### config.mk
export PLATFORM = asap7
export DESIGN_NAME = seq_digit_decoder
export DESIGN_NICKNAME = d
export VERILOG_FILES = /design/src/rtl/seq_digit_decoder.sv
export SDC_FILE = /design/constraint.sdc
export NUM_CORES = 1
export LEC_CHECK = 0
export CORE_ASPECT_RATIO = 0.75
export CORE_MARGIN = 1.5
export CORE_UTILIZATION = 55
export CORNER = WC
export DETAILED_ROUTE_END_ITERATION = 8
export DONT_BUFFER_PORTS = 1
export HOLD_SLACK_MARGIN = 10.0
export PLACE_DENSITY = 0.76
export SETUP_SLACK_MARGIN = 15.0
export SLEW_MARGIN = 20
export SYNTH_ARGS = -nofsm -noshare
export SYNTH_HDL_FRONTEND = slang
export SYNTH_SLANG_ARGS = --single-unit
### constraint.sdc
# times in ps, capacitances in fF
create_clock -name clk -period 470 [get_ports clk]
set_clock_uncertainty 20 [all_clocks]
set_input_delay 94 -clock clk [delete_from_list [all_inputs] [get_ports clk]]
set_output_delay 94 -clock clk [all_outputs]
set_load 5 [all_outputs]
### src/rtl/seq_digit_decoder.sv
// Receive-side checker for the digit-sequence generator: validates each step
// against the generator's transition graph, recovers the a bit, tracks lock and errors.
module seq_digit_decoder #(
  parameter int LOCK_N = 4,
  parameter int ERR_W  = 8
) (
  input  logic             clk,
  input  logic             reset,
  input  logic             din_valid,
  input  logic [2:0]       din,
  output logic             a_valid,
  output logic             a_out,
  output logic             err,
  output logic             locked,
  output logic [ERR_W-1:0] err_cnt
);

  typedef enum logic [1:0] {HUNT, TRACK, LOCK} state_t;

  localparam logic [3:0] LOCK_C = 4'(LOCK_N);

  state_t     state;
  logic [2:0] prev;
  logic [3:0] lock_cnt;
  logic [3:0] cnt_inc;
  logic       sym_ok;
  logic       pair_ok;
  logic [1:0] rec;

  function automatic logic is_symbol(input logic [2:0] d);
    return (d == 3'd0) || (d == 3'd2) || (d == 3'd3) || (d == 3'd4) || (d == 3'd5);
  endfunction

  // {recovering pair, recovered bit}
  function automatic logic [1:0] recover(input logic [2:0] p, input logic [2:0] n);
    logic [1:0] r;
    r = 2'b00;
    if      (p == 3'd3 && n == 3'd5) r = 2'b11;
    else if (p == 3'd3 && n == 3'd2) r = 2'b10;
    else if (p == 3'd4 && n == 3'd3) r = 2'b11;
    else if (p == 3'd4 && n == 3'd0) r = 2'b10;
    return r;
  endfunction

  function automatic logic is_legal(input logic [2:0] p, input logic [2:0] n);
    return recover(p, n)[1] ||
           (p == 3'd0 && n == 3'd3) ||
           (p == 3'd5 && n == 3'd2) ||
           (p == 3'd2 && n == 3'd4);
  endfunction

  function automatic logic [ERR_W-1:0] sat_inc(input logic [ERR_W-1:0] v);
    return (&v) ? v : v + ERR_W'(1);
  endfunction

  always_comb begin
    sym_ok  = is_symbol(din);
    pair_ok = is_legal(prev, din);
    rec     = recover(prev, din);
    cnt_inc = (lock_cnt >= LOCK_C) ? LOCK_C : lock_cnt + 4'd1;
  end

  always_ff @(posedge clk or negedge reset) begin
    if (!reset) begin
      state    <= HUNT;
      prev     <= 3'd0;
      lock_cnt <= 4'd0;
      a_valid  <= 1'b0;
      a_out    <= 1'b0;
      err      <= 1'b0;
      locked   <= 1'b0;
      err_cnt  <= '0;
    end else begin
      a_valid <= 1'b0;
      err     <= 1'b0;
      if (din_valid) begin
        if (!sym_ok) begin
          // Illegal symbol: no usable history, restart the hunt
          err      <= 1'b1;
          err_cnt  <= sat_inc(err_cnt);
          state    <= HUNT;
          lock_cnt <= 4'd0;
          locked   <= 1'b0;
        end else if (state == HUNT) begin
          prev     <= din;
          lock_cnt <= 4'd0;
          state    <= TRACK;
        end else if (pair_ok) begin
          prev     <= din;
          lock_cnt <= cnt_inc;
          if (cnt_inc == LOCK_C) begin
            state  <= LOCK;
            locked <= 1'b1;
          end
          if (rec[1]) begin
            a_valid <= 1'b1;
            a_out   <= rec[0];
          end
        end else begin
          // Bad step but a valid digit: resynchronise on it
          err      <= 1'b1;
          err_cnt  <= sat_inc(err_cnt);
          prev     <= din;
          lock_cnt <= 4'd0;
          state    <= TRACK;
          locked   <= 1'b0;
        end
      end
    end
  end

endmodule
### asap7_excerpts/config.mk
# From asap7/config.mk (excerpt)
# A value set with ?= is a default, which the design's own settings replace.
export DONT_USE_CELLS          = *x1p*_ASAP7* *xp*_ASAP7*
export DONT_USE_CELLS          += SDF* ICG*
export IO_PLACER_H             ?= M4
export IO_PLACER_V             ?= M5
export PLACE_DENSITY ?= 0.60
export MIN_ROUTING_LAYER       ?= M2
export MIN_CLK_ROUTING_LAYER   ?= M4
export MAX_ROUTING_LAYER       ?= M7
### asap7_excerpts/tech.lef
# From asap7/lef/asap7_tech_1x_201209.lef (excerpt)
LAYER M1
  TYPE ROUTING ;
  DIRECTION VERTICAL ;
  PITCH 0.036 ;
  WIDTH 0.018 ;
END M1
LAYER M2
  TYPE ROUTING ;
  DIRECTION HORIZONTAL ;
  WIDTH 0.018 ;
  PITCH 0.045 0.036 ;
END M2
LAYER M3
  TYPE ROUTING ;
  DIRECTION VERTICAL ;
  PITCH 0.036 ;
  WIDTH 0.018 ;
END M3
LAYER M4
  TYPE ROUTING ;
  DIRECTION HORIZONTAL ;
  PITCH 0.048 ;
  WIDTH 0.024 ;
END M4
LAYER M5
  TYPE ROUTING ;
  DIRECTION VERTICAL ;
  PITCH 0.048 ;
  WIDTH 0.024 ;
END M5
LAYER M6
  TYPE ROUTING ;
  DIRECTION HORIZONTAL ;
  PITCH 0.064 ;
  WIDTH 0.032 ;
END M6
LAYER M7
  TYPE ROUTING ;
  DIRECTION VERTICAL ;
  PITCH 0.064 ;
  WIDTH 0.032 ;
  TYPE ROUTING ;
  DIRECTION VERTICAL ;
END M7
# From asap7/lef/asap7sc7p5t_28_R_1x_220121a.lef (excerpt)
SITE asap7sc7p5t
  CLASS CORE ;
  SIZE 0.054 BY 0.270 ;
END asap7sc7p5t
### asap7_excerpts/setRC.tcl
# From asap7/setRC.tcl (excerpt)
# kohm/um and fF/um, for estimates until the routed wires are extracted.
set_layer_rc -layer M2 -resistance 4.62311E-02 -capacitance 1.84542E-01
set_layer_rc -layer M3 -resistance 3.63251E-02 -capacitance 1.53955E-01
set_layer_rc -layer M4 -resistance 2.03083E-02 -capacitance 1.89434E-01
set_layer_rc -layer M5 -resistance 1.93005E-02 -capacitance 1.71593E-01
set_layer_rc -layer M6 -resistance 1.18619E-02 -capacitance 1.76146E-01
set_layer_rc -layer M7 -resistance 1.25311E-02 -capacitance 1.47030E-01
set_wire_rc -signal -resistance 3.23151E-02 -capacitance 1.73323E-01
set_wire_rc -clock -resistance 5.13971E-02 -capacitance 1.44549E-01
### asap7_excerpts/cells.lib
/* Excerpt of the cell library that the flow read, with its values unchanged. It holds, for a
   selection of cell families, the type with the most instances after synthesis (run 1). Some cells
   of the worst setup path after synthesis (run 1) are included. Some of that path's arcs have their
   delay table, in full. Further tables are examples, with their first few index points only. Units
   and nominal conditions, the same in each file, are given once. Other cells, attributes and tables
   are omitted. */
/* asap7/lib/NLDM/asap7sc7p5t_AO_RVT_SS_nldm_211120.lib.gz */
library (asap7sc7p5t_AO_RVT_SS_nldm_211120) {
  delay_model : table_lookup;
  capacitive_load_unit (1,ff);
  leakage_power_unit : "1pW";
  time_unit : "1ps";
  voltage_unit : "1V";
  input_threshold_pct_fall : 50;
  input_threshold_pct_rise : 50;
  nom_temperature : 100;
  nom_voltage : 0.63;
  output_threshold_pct_fall : 50;
  output_threshold_pct_rise : 50;
  slew_lower_threshold_pct_fall : 10;
  slew_lower_threshold_pct_rise : 10;
  slew_upper_threshold_pct_fall : 90;
  slew_upper_threshold_pct_rise : 90;
  operating_conditions (PVT_0P63V_100C) {
    process : 1;
    temperature : 100;
    voltage : 0.63;
  }
  cell (AO21x1_ASAP7_75t_R) {
    area : 0.08748;
    leakage_power () {
      value : 1595.57;
    }
    pin (Y) {
      direction : output;
      function : "(A1 * A2) + (B)";
    }
    pin (A1) {
      direction : input;
      capacitance : 0.514506;
    }
    pin (A2) {
      direction : input;
      capacitance : 0.528252;
    }
    pin (B) {
      direction : input;
      capacitance : 0.529141;
    }
  }
}
/* asap7/lib/NLDM/asap7sc7p5t_INVBUF_RVT_SS_nldm_220122.lib.gz */
library (asap7sc7p5t_INVBUF_RVT_SS_nldm_211120) {
  lu_table_template (delay_template_7x7_x1) {
    variable_1 : input_net_transition;
    variable_2 : total_output_net_capacitance;
  }
  cell (BUFx6f_ASAP7_75t_R) {
    area : 0.1458;
    pin (Y) {
      direction : output;
      function : "A";
      timing () {
        related_pin : "A";
        timing_sense : positive_unate;
        timing_type : combinational;
        cell_fall (delay_template_7x7_x1) {
          index_1 ("5, 10, 20, 40, 80, 160, 320");
          index_2 ("2.88, 5.76, 11.52, 23.04, 46.08, 92.16, 184.32");
          values ( \
            "23.4347, 26.8166, 32.4494, 42.4492, 61.4884, 99.0754, 174.014", \
            "25.3251, 28.6431, 34.2268, 44.2316, 63.2571, 100.827, 175.808", \
            "28.8082, 32.1925, 37.8381, 47.8333, 66.8814, 104.484, 179.415", \
            "35.6888, 39.0962, 44.7122, 54.6717, 73.7153, 111.175, 186.126", \
            "45.8207, 49.4843, 55.4354, 65.6246, 84.6795, 122.125, 197.015", \
            "59.1864, 63.2342, 69.599, 80.1976, 99.4632, 136.81, 211.456", \
            "76.2117, 80.7925, 87.8708, 99.0524, 118.571, 156.154, 230.7" \
          );
        }
      }
    }
    pin (A) {
      direction : input;
      capacitance : 1.11924;
    }
  }
  cell (INVx1_ASAP7_75t_R) {
    area : 0.04374;
    leakage_power () {
      value : 707.158;
    }
    pin (Y) {
      direction : output;
      function : "!A";
    }
    pin (A) {
      direction : input;
      capacitance : 0.578766;
    }
  }
}
/* asap7/lib/NLDM/asap7sc7p5t_SEQ_RVT_SS_nldm_220123.lib */
library (asap7sc7p5t_SEQ_RVT_SS_nldm_220123) {
  power_lut_template (passive_power_template_7x1) {
    variable_1 : input_transition_time;
  }
  cell (DFFASRHQNx1_ASAP7_75t_R) {
    area : 0.37908;
    leakage_power () {
      value : 4004.39;
    }
    pin (QN) {
      direction : output;
      function : "IQN";
    }
    pin (CLK) {
      direction : input;
      capacitance : 0.433982;
      internal_power () {
        when : "(!D * !RESETN * !SETN * !QN)";
        rise_power (passive_power_template_7x1) {
          index_1 ("5, 10, 20");
          values ( \
            "0.212268, 0.210696, 0.208206" \
          );
        }
      }
    }
    pin (D) {
      direction : input;
      capacitance : 0.527811;
    }
    pin (RESETN) {
      direction : input;
      capacitance : 0.704025;
    }
    pin (SETN) {
      direction : input;
      capacitance : 1.02641;
    }
    ff (IQN,IQNN) {
      clear : "!SETN";
      clocked_on : "CLK";
      next_state : "!D";
      preset : "!RESETN";
    }
  }
}
/* asap7/lib/NLDM/asap7sc7p5t_SIMPLE_RVT_SS_nldm_211120.lib.gz */
library (asap7sc7p5t_SIMPLE_RVT_SS_nldm_211120) {
  lu_table_template (delay_template_7x7_x1) {
    variable_1 : input_net_transition;
    variable_2 : total_output_net_capacitance;
  }
  cell (OR2x2_ASAP7_75t_R) {
    area : 0.08748;
    pin (Y) {
      direction : output;
      function : "(A) + (B)";
      timing () {
        related_pin : "A";
        timing_sense : positive_unate;
        timing_type : combinational;
        cell_fall (delay_template_7x7_x1) {
          index_1 ("5, 10, 20, 40, 80, 160, 320");
          index_2 ("1.44, 2.88, 5.76, 11.52, 23.04, 46.08, 92.16");
          values ( \
            "35.482, 40.6937, 49.3193, 64.3653, 92.7919, 148.784, 260.431", \
            "36.8618, 42.101, 50.722, 65.7727, 94.2038, 150.192, 261.849", \
            "39.4118, 44.6492, 53.2617, 68.3489, 96.7655, 152.782, 264.424", \
            "44.2834, 49.4875, 58.1488, 73.2201, 101.653, 157.664, 269.293", \
            "52.104, 57.5934, 66.4009, 81.6684, 110.13, 166.133, 277.745", \
            "62.4248, 68.1651, 77.5249, 93.1923, 121.838, 177.845, 289.44", \
            "75.6178, 81.9792, 91.8812, 108.094, 137.037, 193.357, 305.081" \
          );
        }
      }
    }
    pin (A) {
      direction : input;
      capacitance : 0.473034;
    }
    pin (B) {
      direction : input;
      capacitance : 0.486821;
    }
  }
}
== The excerpt's cells in the synthesized netlist (run 1) ==
{| class="wikitable"
|+ Cells by type
! cell !! count !! area (um^2)
|-
| INVx1 || 23 || 1.006
|-
| DFFASRHQNx1 || 20 || 7.582
|-
| AO21x1 || 9 || 0.787
|-
| OR2x2 || 5 || 0.437
|-
| BUFx6f || 3 || 0.437
|-
| types not in the excerpt (23) || 66 || 7.159
|-
| all cells || 126 || 17.409
|}

== Slew, load and delay along the worst setup path after synthesis (run 1) ==
No wires, ideal clock.

* Kind: flip-flop to flip-flop
* Launch clock arrival: 0.0 ps

{| class="wikitable"
|+ Arc by arc
! cell !! pins !! transitions !! slew at the input (ps) !! load (fF) !! cell delay (ps)
|-
| DFFASRHQNx1 || CLK->QN || rise->fall || 0.0 || 1.12 || 83.7
|-
| BUFx6f || A->Y || fall->fall || 40.5 || 5.32 || 38.7
|-
| OR2x2 || A->Y || fall->fall || 16.9 || 1.50 || 38.9
|-
| OR5x1 || E->Y || fall->fall || 17.9 || 0.37 || 69.9
|-
| OA211x2 || C->Y || fall->fall || 22.8 || 1.70 || 62.4
|-
| OA211x2 || C->Y || fall->fall || 25.8 || 1.12 || 61.0
|-
| BUFx6f || A->Y || fall->fall || 22.9 || 4.49 || 31.7
|-
| AND3x2 || C->Y || fall->fall || 15.0 || 2.34 || 32.6
|-
| XNOR2x1 || B->Y || fall->rise || 18.4 || 0.53 || 16.9
|}

* Data arrival time: 435.8 ps
* Data required time: 410.5 ps
* Slack: -25.2 ps

==> flow_summary.yaml, run 1 <==
final_layout:
  n_antenna_cell: 0
  syn_to_final_growth_pct: 16.2
  multiInputGateArea_um2: 8.15
  fillers: 179
  nets: 167
  regArea_um2: 7.58
  layout_common_cells: "INVx1, DFFASRHQNx1, TIEHIx1"
  drive_above_1_share: 0.269
  layout_commonest_cell: "INVx1"
synthesis:
  syn-instance-count: 126
  yosysWarnings: 1
  synth.cell_area_um2: 17.4
  ys_ff_latch: 20
  ys_types: 28
  syn_area_per_cell_um2: 0.138
  synth.largest_area_cell: "DFFASRHQNx1"
  synth_top_area_frac: 0.436
  yosys-top-cells-area: "DFFASRHQNx1, INVx1, AO21x1"
  ys_seq_area_frac: 0.436
outcome:
  violations: "setup timing"
  status: "finished, violations left"
critical_path:
  cp.arrival_ps: 503
  cp_max_fo: 6
  critical_path_required_ps: 486
  rrSetupSlack_ps: -17
  path_cells: "XNOR2x1 > OR5x1 > OA211x2 > OA211x2 > AND3x2 > XNOR2x1"
  critPathBufInv: 0
  rr_startpoint: "prev[0]"
  end_kind: "flop"
  rr_endpoint: "err_cnt[5]"
  slowest_stage: "DFFASRHQNx1"
  cpLargestDelayFamily: "compound AO/OA/AOI/OAI gates"
  r2r_cells: 6
  start_kind: "flop"
  crit_path_max_incr_delay_ps: 118
  path_class: "flop to flop"
floorplan:
  dieArea_um2: 74.8
  std_cell_rows: 17
  initial_core_util: 0.585
  fp.dieW_um: 9.50
  ioPinCount: 18
  die_y_um: 7.87
  core_area_um2: 29.7
power_and_ir_drop:
  p_per_area_mw_per_mm2: 6840
  p_int_w: 0.0000804
  power.net_switching_w: 0.0000579
  p_leak_nw: 176
  combPwrFrac: 0.448
  switching_share: 0.418
  pwr-share-clk: 0.162
  seq_power_share: 0.391
  irDropWorstVdd_mv: 1.61
  power_w: 0.000138
hold_path:
  hp-class: "input port to flop"
  hold_depth: 2
  min_from: "din_valid"
  min_to: "lock_cnt[2]"
detailed_routing:
  drt_drc_violations_left: 0
  first_pass_iters: 2
  vias_per_cell: 6.22
  drtAntennaViolNets: 0
  wl_um: 311
  m3_length_um: 161
  wl_m2_um: 120
  dr_total_vias: 1206
  wire_per_inst_um: 1.60
  m4_length_um: 20
  drt_iter0_drc: 34
sta:
  finalWorstPathRequiredPeriod_ps: 487
  hold_viol_final: 0
  rsz0062_at_grt: "yes"
  fmax_ghz: 2.05
  setup_ws_ps: -17.0
  slew_headroom: 0.578
  max_slew.worst_pin.slew_ps: 135
  min_period_over_period: 1.04
  slew_viol_final: 0
  setup_viol: 7
  final.setup.tns_ps: -50.9
global_route:
  grt_max_degree: 21
  grt_overflow: 0
  grt_usage: 0.0536
  grt_pass1_vias: 1132
  grt_pass1_wl_um: 517
clock_network:
  clock_path_buffers: 2
  clkTransAtPathRegs_ps: 54
  cts.sinks: 20
  cts_buffers: 3
  insertion_delay_ps: 69
  cts_tree: "built"
  cts_root_buffer: "BUFx2"
  htreeDepth: 1
placement:
  globalplace.congestion: 0.508
  io_buffers: 0
  hpwlAfterDp_um: 237
run:
  cap_violations: 0
==> power groups by stage <==
stage	sequential (W)	clock, W	combinational [W]
floorplan	0.0000566	0	0.0000505
global placement	0.0000549	0	0.0000597
detailed placement	0.0000552	0	0.0000604
CTS	0.0000542	0.0000227	0.0000622
global route	0.0000549	0.0000239	0.0000648
finish	0.0000541	0.0000224	0.0000619
==> registers in the layout, indices dropped and copies added (netlist names) <==
register / cells
err: 1
a_valid: 1
state: 2
a_out: 1
lock_cnt: 3
prev: 3
locked: 1
err_cnt: 8
==> timing repair <==
action                                 CTS  global route
hold buffers                             4             0
endpoints found under the hold margin   27             0
pin swaps                                1             1
gates resized for setup                  1             0
setup endpoints to repair               11            11
setup buffers                            0             1
==> per-layer routing <==
metal | global-route usage | part of all wire
M2 | 0.117 | 0.39
M3 | 0.116 | 0.52
M4 | 0.0188 | 0.064
M5 | 0.00648 | 0.026
M6 | 0 | 0
M7 | 0 | 0
==> layout make-up <==
type                    count  area share
multi-input cells          76       0.403
flip-flops and latches     20       0.375
repair buffers             16      0.0577
inverters                  24      0.0526
well taps                  34      0.0490
tie cells                  20      0.0433
clock buffers               4      0.0195
==> through the flow <==
stage | setup slack, ps | hold WS (ps) | std cells | utilization | cell area, um^2
2_1_floorplan | -19.5 | 45.8 | 145 | - | 18.3
3_3_place_gp | 3.31 | 46.4 | 185 | 0.654 | 19.4
3_5_place_dp | -5.61 | 46.4 | 185 | 0.654 | 19.4
4_1_cts | -15.2 | 11.7 | 193 | 0.677 | 20.1
5_1_grt | -25.0 | 10.7 | 194 | 0.680 | 20.2
6_report | -17.0 | 12.1 | 194 | 0.680 | 20.2
==> Yosys cell counts, drive strengths merged <==
cell / n
OR5: 2
OA21: 6
OAI22: 3
OR3: 7
TIEHI: 1
NOR2: 3
XNOR2: 5
INV: 24
AOI21: 3
AO21: 9
BUF: 5
NAND2: 8
OAI21: 5
AND2: 3
AOI22: 1
XOR2: 1
OA211: 3
OR4: 5
DFFASRHQN: 20
AND3: 4
OR2: 5
AO22: 3
==> kinds of logic after synthesis <==
kind of cell / share of synthesized area
compound gates: 0.210
simple gates: 0.198
buf+inv: 0.0955
other cells: 0.00251
flops: 0.436
xor+xnor: 0.0586
==> worst max path at each step <==
stage,cells past startpoint,startpoint,end,slack [ps]
floorplan,8,prev[0],err_cnt[5],-20
global placement,6,prev[0],err_cnt[5],3
detailed placement,6,prev[0],err_cnt[5],-6
CTS,6,prev[0],err_cnt[5],-15
global route,6,prev[0],err_cnt[5],-25
finish,6,prev[0],err_cnt[5],-17
Note: power is estimated with default switching activity, not from simulation.
==> run 2: changes to the inputs <==
--- a/config.mk
+++ b/config.mk
@@ -7,12 +7,12 @@
 export LEC_CHECK = 0
 export CORE_ASPECT_RATIO = 0.75
 export CORE_MARGIN = 1.5
-export CORE_UTILIZATION = 55
+export CORE_UTILIZATION = 50
 export CORNER = WC
 export DETAILED_ROUTE_END_ITERATION = 8
 export DONT_BUFFER_PORTS = 1
 export HOLD_SLACK_MARGIN = 10.0
-export PLACE_DENSITY = 0.76
+export PLACE_DENSITY = 0.7
 export SETUP_SLACK_MARGIN = 15.0
 export SLEW_MARGIN = 20
 export SYNTH_ARGS = -nofsm -noshare
==> run 2 against run 1 <==
Net effect: the flow still finishes with violations (setup timing); final cell count increased by 2.1%; clock-buffer cell count decreased by 1; fmax rose by 1.1%; utilization shrank 5.9 points; combinational power rose by 2%; wire length down 4.5%; via count grew 0.91%; largest power group unchanged.
==> flow_summary.yaml, run 2 (same netlist as run 1, synthesis figures left out) <==
outcome:
  status: "finished, violations left"
  violations: "setup timing"
critical_path:
  cpLargestDelayFamily: "simple AND/OR/NAND/NOR gates"
  rr_startpoint: "prev[0]"
  cp_max_fo: 6
  r2r_cells: 6
  cp.arrival_ps: 498
  path_cells: "OR2x2 > OR5x1 > OA211x2 > OA211x2 > AND3x2 > XNOR2x1"
  slowest_stage: "DFFASRHQNx1"
  critical_path_required_ps: 486
  end_kind: "flop"
  crit_path_max_incr_delay_ps: 119
  path_class: "flop to flop"
  rr_endpoint: "err_cnt[5]"
  worst_path_most_repeated_cell: "OA211x2"
  rrSetupSlack_ps: -12
  start_kind: "flop"
  critPathBufInv: 0
placement:
  globalplace.congestion: 0.495
  place_area_um2: 19.7
  io_buffers: 0
  post-place-cells: 189
  hpwlAfterDp_um: 232
clock_network:
  clkTransAtPathRegs_ps: 51
  clock_path_buffers: 2
  htreeDepth: 1
  cts.sinks: 20
  cts_tree: "built"
  insertion_delay_ps: 68
  cts_root_buffer: "BUFx2"
  cts_buffers: 3
power_and_ir_drop:
  irDropWorstVdd_mv: 1.39
  p_per_area_mw_per_mm2: 6530
  p_leak_nw: 176
floorplan:
  std_cell_rows: 18
  ioPinCount: 18
  initial_core_util: 0.531
  dieArea_um2: 79.6
  core_area_um2: 32.8
  die_y_um: 8.11
  fp.dieW_um: 9.81
run:
  cap_violations: 0
final_layout:
  syn_to_final_growth_pct: 17.1
  drive_above_1_share: 0.284
  nets: 170
  final_cell_area_um2: 20.4
  layout_commonest_cell: "INVx1"
  layout_common_cells: "INVx1, BUFx2, DFFASRHQNx1, TIEHIx1, AO21x1"
  final_cells: 198
  fillers: 166
  n_antenna_cell: 0
  largest_register: "err_cnt"
  largest_reg_flops: 8
  top_regs: "err_cnt (8), lock_cnt (3), prev (3)"
sta:
  setup_viol: 3
  max_slew.worst_pin.slew_ps: 135
  min_period_over_period: 1.03
  setup_ws_ps: -11.8
  hold_viol_final: 0
  fmax_ghz: 2.08
  slew_headroom: 0.579
  slew_viol_final: 0
  rsz0062_at_grt: "yes"
  finalWorstPathRequiredPeriod_ps: 482
detailed_routing:
  m3_length_um: 150
  drt_drc_violations_left: 0
  top_layer_used: "M5"
  drt_iter0_drc: 23
  m4_length_um: 29
  wire_per_inst_um: 1.50
  vias_per_cell: 6.15
  drtAntennaViolNets: 0
  wl_um: 297
  dr_total_vias: 1217
  wl_m2_um: 105
  first_pass_iters: 2
global_route:
  grt_pass1_wl_um: 509
  grt_usage: 0.0487
  grt_overflow: 0
  grt_pass1_vias: 1123
  grt_max_degree: 21
hold_path:
  hp-class: "input port to asynchronous set/reset pin"
run 2: area by class of cell:
class                           count  area [um^2]  share of cell area
Tap cell                           36         1.05              0.0515
Tie cell                           20        0.875              0.0429
Sequential cell                    20         7.58               0.372
Multi-Input combinational cell     76         8.21               0.403
Timing Repair Buffer               19         1.39              0.0680
Clock buffer                        3        0.219              0.0107
Inverter                           24         1.06              0.0522
run 2: what timing repair did:
item,CTS,global route
setup buffers,2,0
hold endpoints to repair,27,0
hold buffers,4,0
setup endpoints to repair,12,11
resized for setup,1,1
run 2: how the worst max path moves through the flow:
stage                       start    endpoint  slack (ps)  depth (start not counted)
after floorplan           prev[0]  err_cnt[5]         -20                          8
after global placement    prev[0]  err_cnt[5]          -1                          6
after detailed placement  prev[0]  err_cnt[5]          -7                          6
after CTS                 prev[0]  err_cnt[5]          -6                          6
after global routing      prev[0]  err_cnt[5]         -18                          6
final                     prev[0]  err_cnt[5]         -12                          6
run 2: per-layer routing:
metal  up-vias  GRT usage
M1         466          -
M2         656      0.108
M3          81     0.0981
M4          14     0.0191
M5           0     0.0111
M6           0          0
M7           -          0
run 2: stage by stage:
step	worst slack, ps	hold WS, ps	utilization	total power, W	setup TNS, ps
after floorplan	-19.5	45.8	-	0.000107	-86.3
after global placement	-1.45	46.6	0.599	0.000115	-1.45
after detailed placement	-6.85	46.5	0.599	0.000116	-13.4
after CTS	-6.20	11.8	0.621	0.000134	-7.33
after global routing	-17.6	11.2	0.621	0.000139	-66.9
final	-11.8	12.0	0.621	0.000133	-25.1
run 2: power breakdown:
part / total (W) / internal, W / switching [W]
logic: 0.0000630 / 0.0000239 / 0.0000389
clock network: 0.0000163 / 0.00000518 / 0.0000112
registers: 0.0000539 / 0.0000464 / 0.00000742
total: 0.000133 / 0.0000756 / 0.0000575
==> run 3: changes to the inputs <==
--- a/config.mk
+++ b/config.mk
@@ -11,8 +11,7 @@
 export CORNER = WC
 export DETAILED_ROUTE_END_ITERATION = 8
 export DONT_BUFFER_PORTS = 1
-export HOLD_SLACK_MARGIN = 10.0
-export PLACE_DENSITY = 0.7
+export PLACE_DENSITY = 0.68
 export SETUP_SLACK_MARGIN = 15.0
 export SLEW_MARGIN = 20
 export SYNTH_ARGS = -nofsm -noshare
==> constraint.sdc (replaced) <==
# times in ps, capacitances in fF
create_clock -name clk -period 580 [get_ports clk]
set_clock_uncertainty 20 [all_clocks]
set_input_delay 116 -clock clk [delete_from_list [all_inputs] [get_ports clk]]
set_output_delay 116 -clock clk [all_outputs]
set_load 2 [all_outputs]
==> run 3 against run 2 <==
Net effect: the flow now finishes without violations; utilization shrank 3.6 points; critical endpoint unchanged; first-iteration DRC count is 26% higher; critical path depth unchanged; total power is 28% lower; fmax is 7.0% lower; critical path type unchanged; die area is the same; combinational power is 46% lower; non-clock buffer count fell by 16.
==> flow_summary.yaml, run 3 (same netlist as run 1, synthesis figures left out) <==
outcome:
  status: "complete, no violations"
critical_path:
  cp.arrival_ps: 538
  path_class: "flop to flop"
  startpoint: "prev[0]"
  critical_path_required_ps: 601
  end_kind: "flop"
  rr_startpoint: "prev[0]"
  rrSetupSlack_ps: 62
  cp_max_fo: 7
  start_kind: "flop"
final_layout:
  n_antenna_cell: 0
  final_cells: 183
  nets: 154
  largest_reg_flops: 8
  layout_common_cells: "INVx1, DFFASRHQNx1, TIEHIx1"
  final_cell_area_um2: 19.2
  top_regs: "err_cnt (8), lock_cnt (3), prev (3)"
  fillers: 180
  layout_commonest_cell: "INVx1"
  largest_register: "err_cnt"
  drive_above_1_share: 0.190
  syn_to_final_growth_pct: 10.3
run:
  cap_violations: 0
sta:
  rsz0062_at_grt: "no"
  hold_viol_final: 0
  slew_headroom: 0.574
  slew_viol_final: 0
  final.setup.tns_ps: 0
  max_slew.worst_pin.slew_ps: 136
  finalWorstPathRequiredPeriod_ps: 518
  setup_viol: 0
  min_period_over_period: 0.893
  fmax_ghz: 1.93
floorplan:
  initial_core_util: 0.531
  ioPinCount: 18
  std_cell_rows: 18
  dieArea_um2: 79.6
  fp.dieW_um: 9.81
  die_y_um: 8.11
  core_area_um2: 32.8
power_and_ir_drop:
  p_leak_nw: 159
  seq_power_share: 0.489
  power.net_switching_w: 0.0000383
  power_w: 0.0000954
  p_int_w: 0.0000569
  pwr-share-clk: 0.155
  combPwrFrac: 0.356
  irDropWorstVdd_mv: 1.14
  p_per_area_mw_per_mm2: 4970
  switching_share: 0.402
clock_network:
  cts.sinks: 20
  cts_tree: "built"
  htreeDepth: 1
  cts_root_buffer: "BUFx2"
  clkTransAtPathRegs_ps: 53
  clock_path_buffers: 2
  cts_buffers: 3
  insertion_delay_ps: 70
placement:
  globalplace.congestion: 0.506
  io_buffers: 0
  post-place-cells: 176
  place_area_um2: 18.7
  hpwlAfterDp_um: 224
detailed_routing:
  drt_iter0_drc: 29
  wl_um: 287
  drt_drc_violations_left: 0
  first_pass_iters: 2
  dr_total_vias: 1155
  wire_per_inst_um: 1.57
  vias_per_cell: 6.31
  drtAntennaViolNets: 0
global_route:
  grt_overflow: 0
  grt_usage: 0.0457
  grt_pass1_vias: 1008
  grt_pass1_wl_um: 474
  grt_max_degree: 21
hold_path:
  hp-class: "input port to flop"
  min_from: "din[1]"
## run 3: stage by stage
stage	hold WS [ps]	utilization	setup WS [ps]
after global placement	66.8	0.570	73.5
after CTS	1.53	0.583	63.2
after global routing	22.2	0.585	53.5
final	25.9	0.585	62.1
after detailed placement	66.9	0.570	69.6
after floorplan	59.0	-	65.5
## run 3: worst paths after layout
| path | to | cells after the start |
|---|---|---|
| worst max-delay path | err_cnt[5] | 6 |
| worst min-delay path | prev[1] | 1 |
| worst max register to register | err_cnt[5] | 6 |
| worst min register to register | err_cnt[7] | 1 |
| max in group asynchronous | prev[2] | 1 |
| min in group asynchronous | err_cnt[6] | 1 |
## run 3: layout make-up
| cell class | count | area (um^2) | share of cell area |
|---|---|---|---|
| clock buffers | 3 | 0.219 | 0.0114 |
| clock inverters | 1 | 0.0729 | 0.00380 |
| inverters | 24 | 1.06 | 0.0554 |
| multi-input cells | 76 | 8.12 | 0.423 |
| flip-flops and latches | 20 | 7.58 | 0.395 |
| well taps | 36 | 1.05 | 0.0547 |
| tie cells | 20 | 0.875 | 0.0456 |
| repair buffers | 3 | 0.219 | 0.0114 |
## run 3: critical path: stages (launching register included)
cell         delay, ps
DFFASRHQNx1        140
OR2x2               55
OR5x1               72
OA211x2             64
OA211x2             78
AND3x2              43
XNOR2x1             18
## run 3: power groups by stage
| stage | logic, W | registers [W] | clock network [W] |
|---|---|---|---|
| finish | 0.0000339 | 0.0000466 | 0.0000148 |
| CTS | 0.0000342 | 0.0000466 | 0.0000152 |
| global placement | 0.0000329 | 0.0000472 | 0 |
| global route | 0.0000359 | 0.0000473 | 0.0000161 |
| detailed placement | 0.0000332 | 0.0000475 | 0 |
| floorplan | 0.0000331 | 0.0000459 | 0 |
## run 3: metal layers
layer	vias to the layer above	part of all wire	routed length, um	track usage
M7	-	0	0	0
M4	9	0.13	37	0.0236
M5	0	0.014	4	0.00634
M6	0	0	0	0
M2	637	0.40	115	0.107
M1	433	-	-	-
M3	76	0.45	130	0.0861
## run 3: repair_timing
action / CTS / global route
setup buffers: 0 / 0
hold buffers: 2 / 1
resized for setup: 0 / 0
endpoints found under the hold margin: 23 / 1
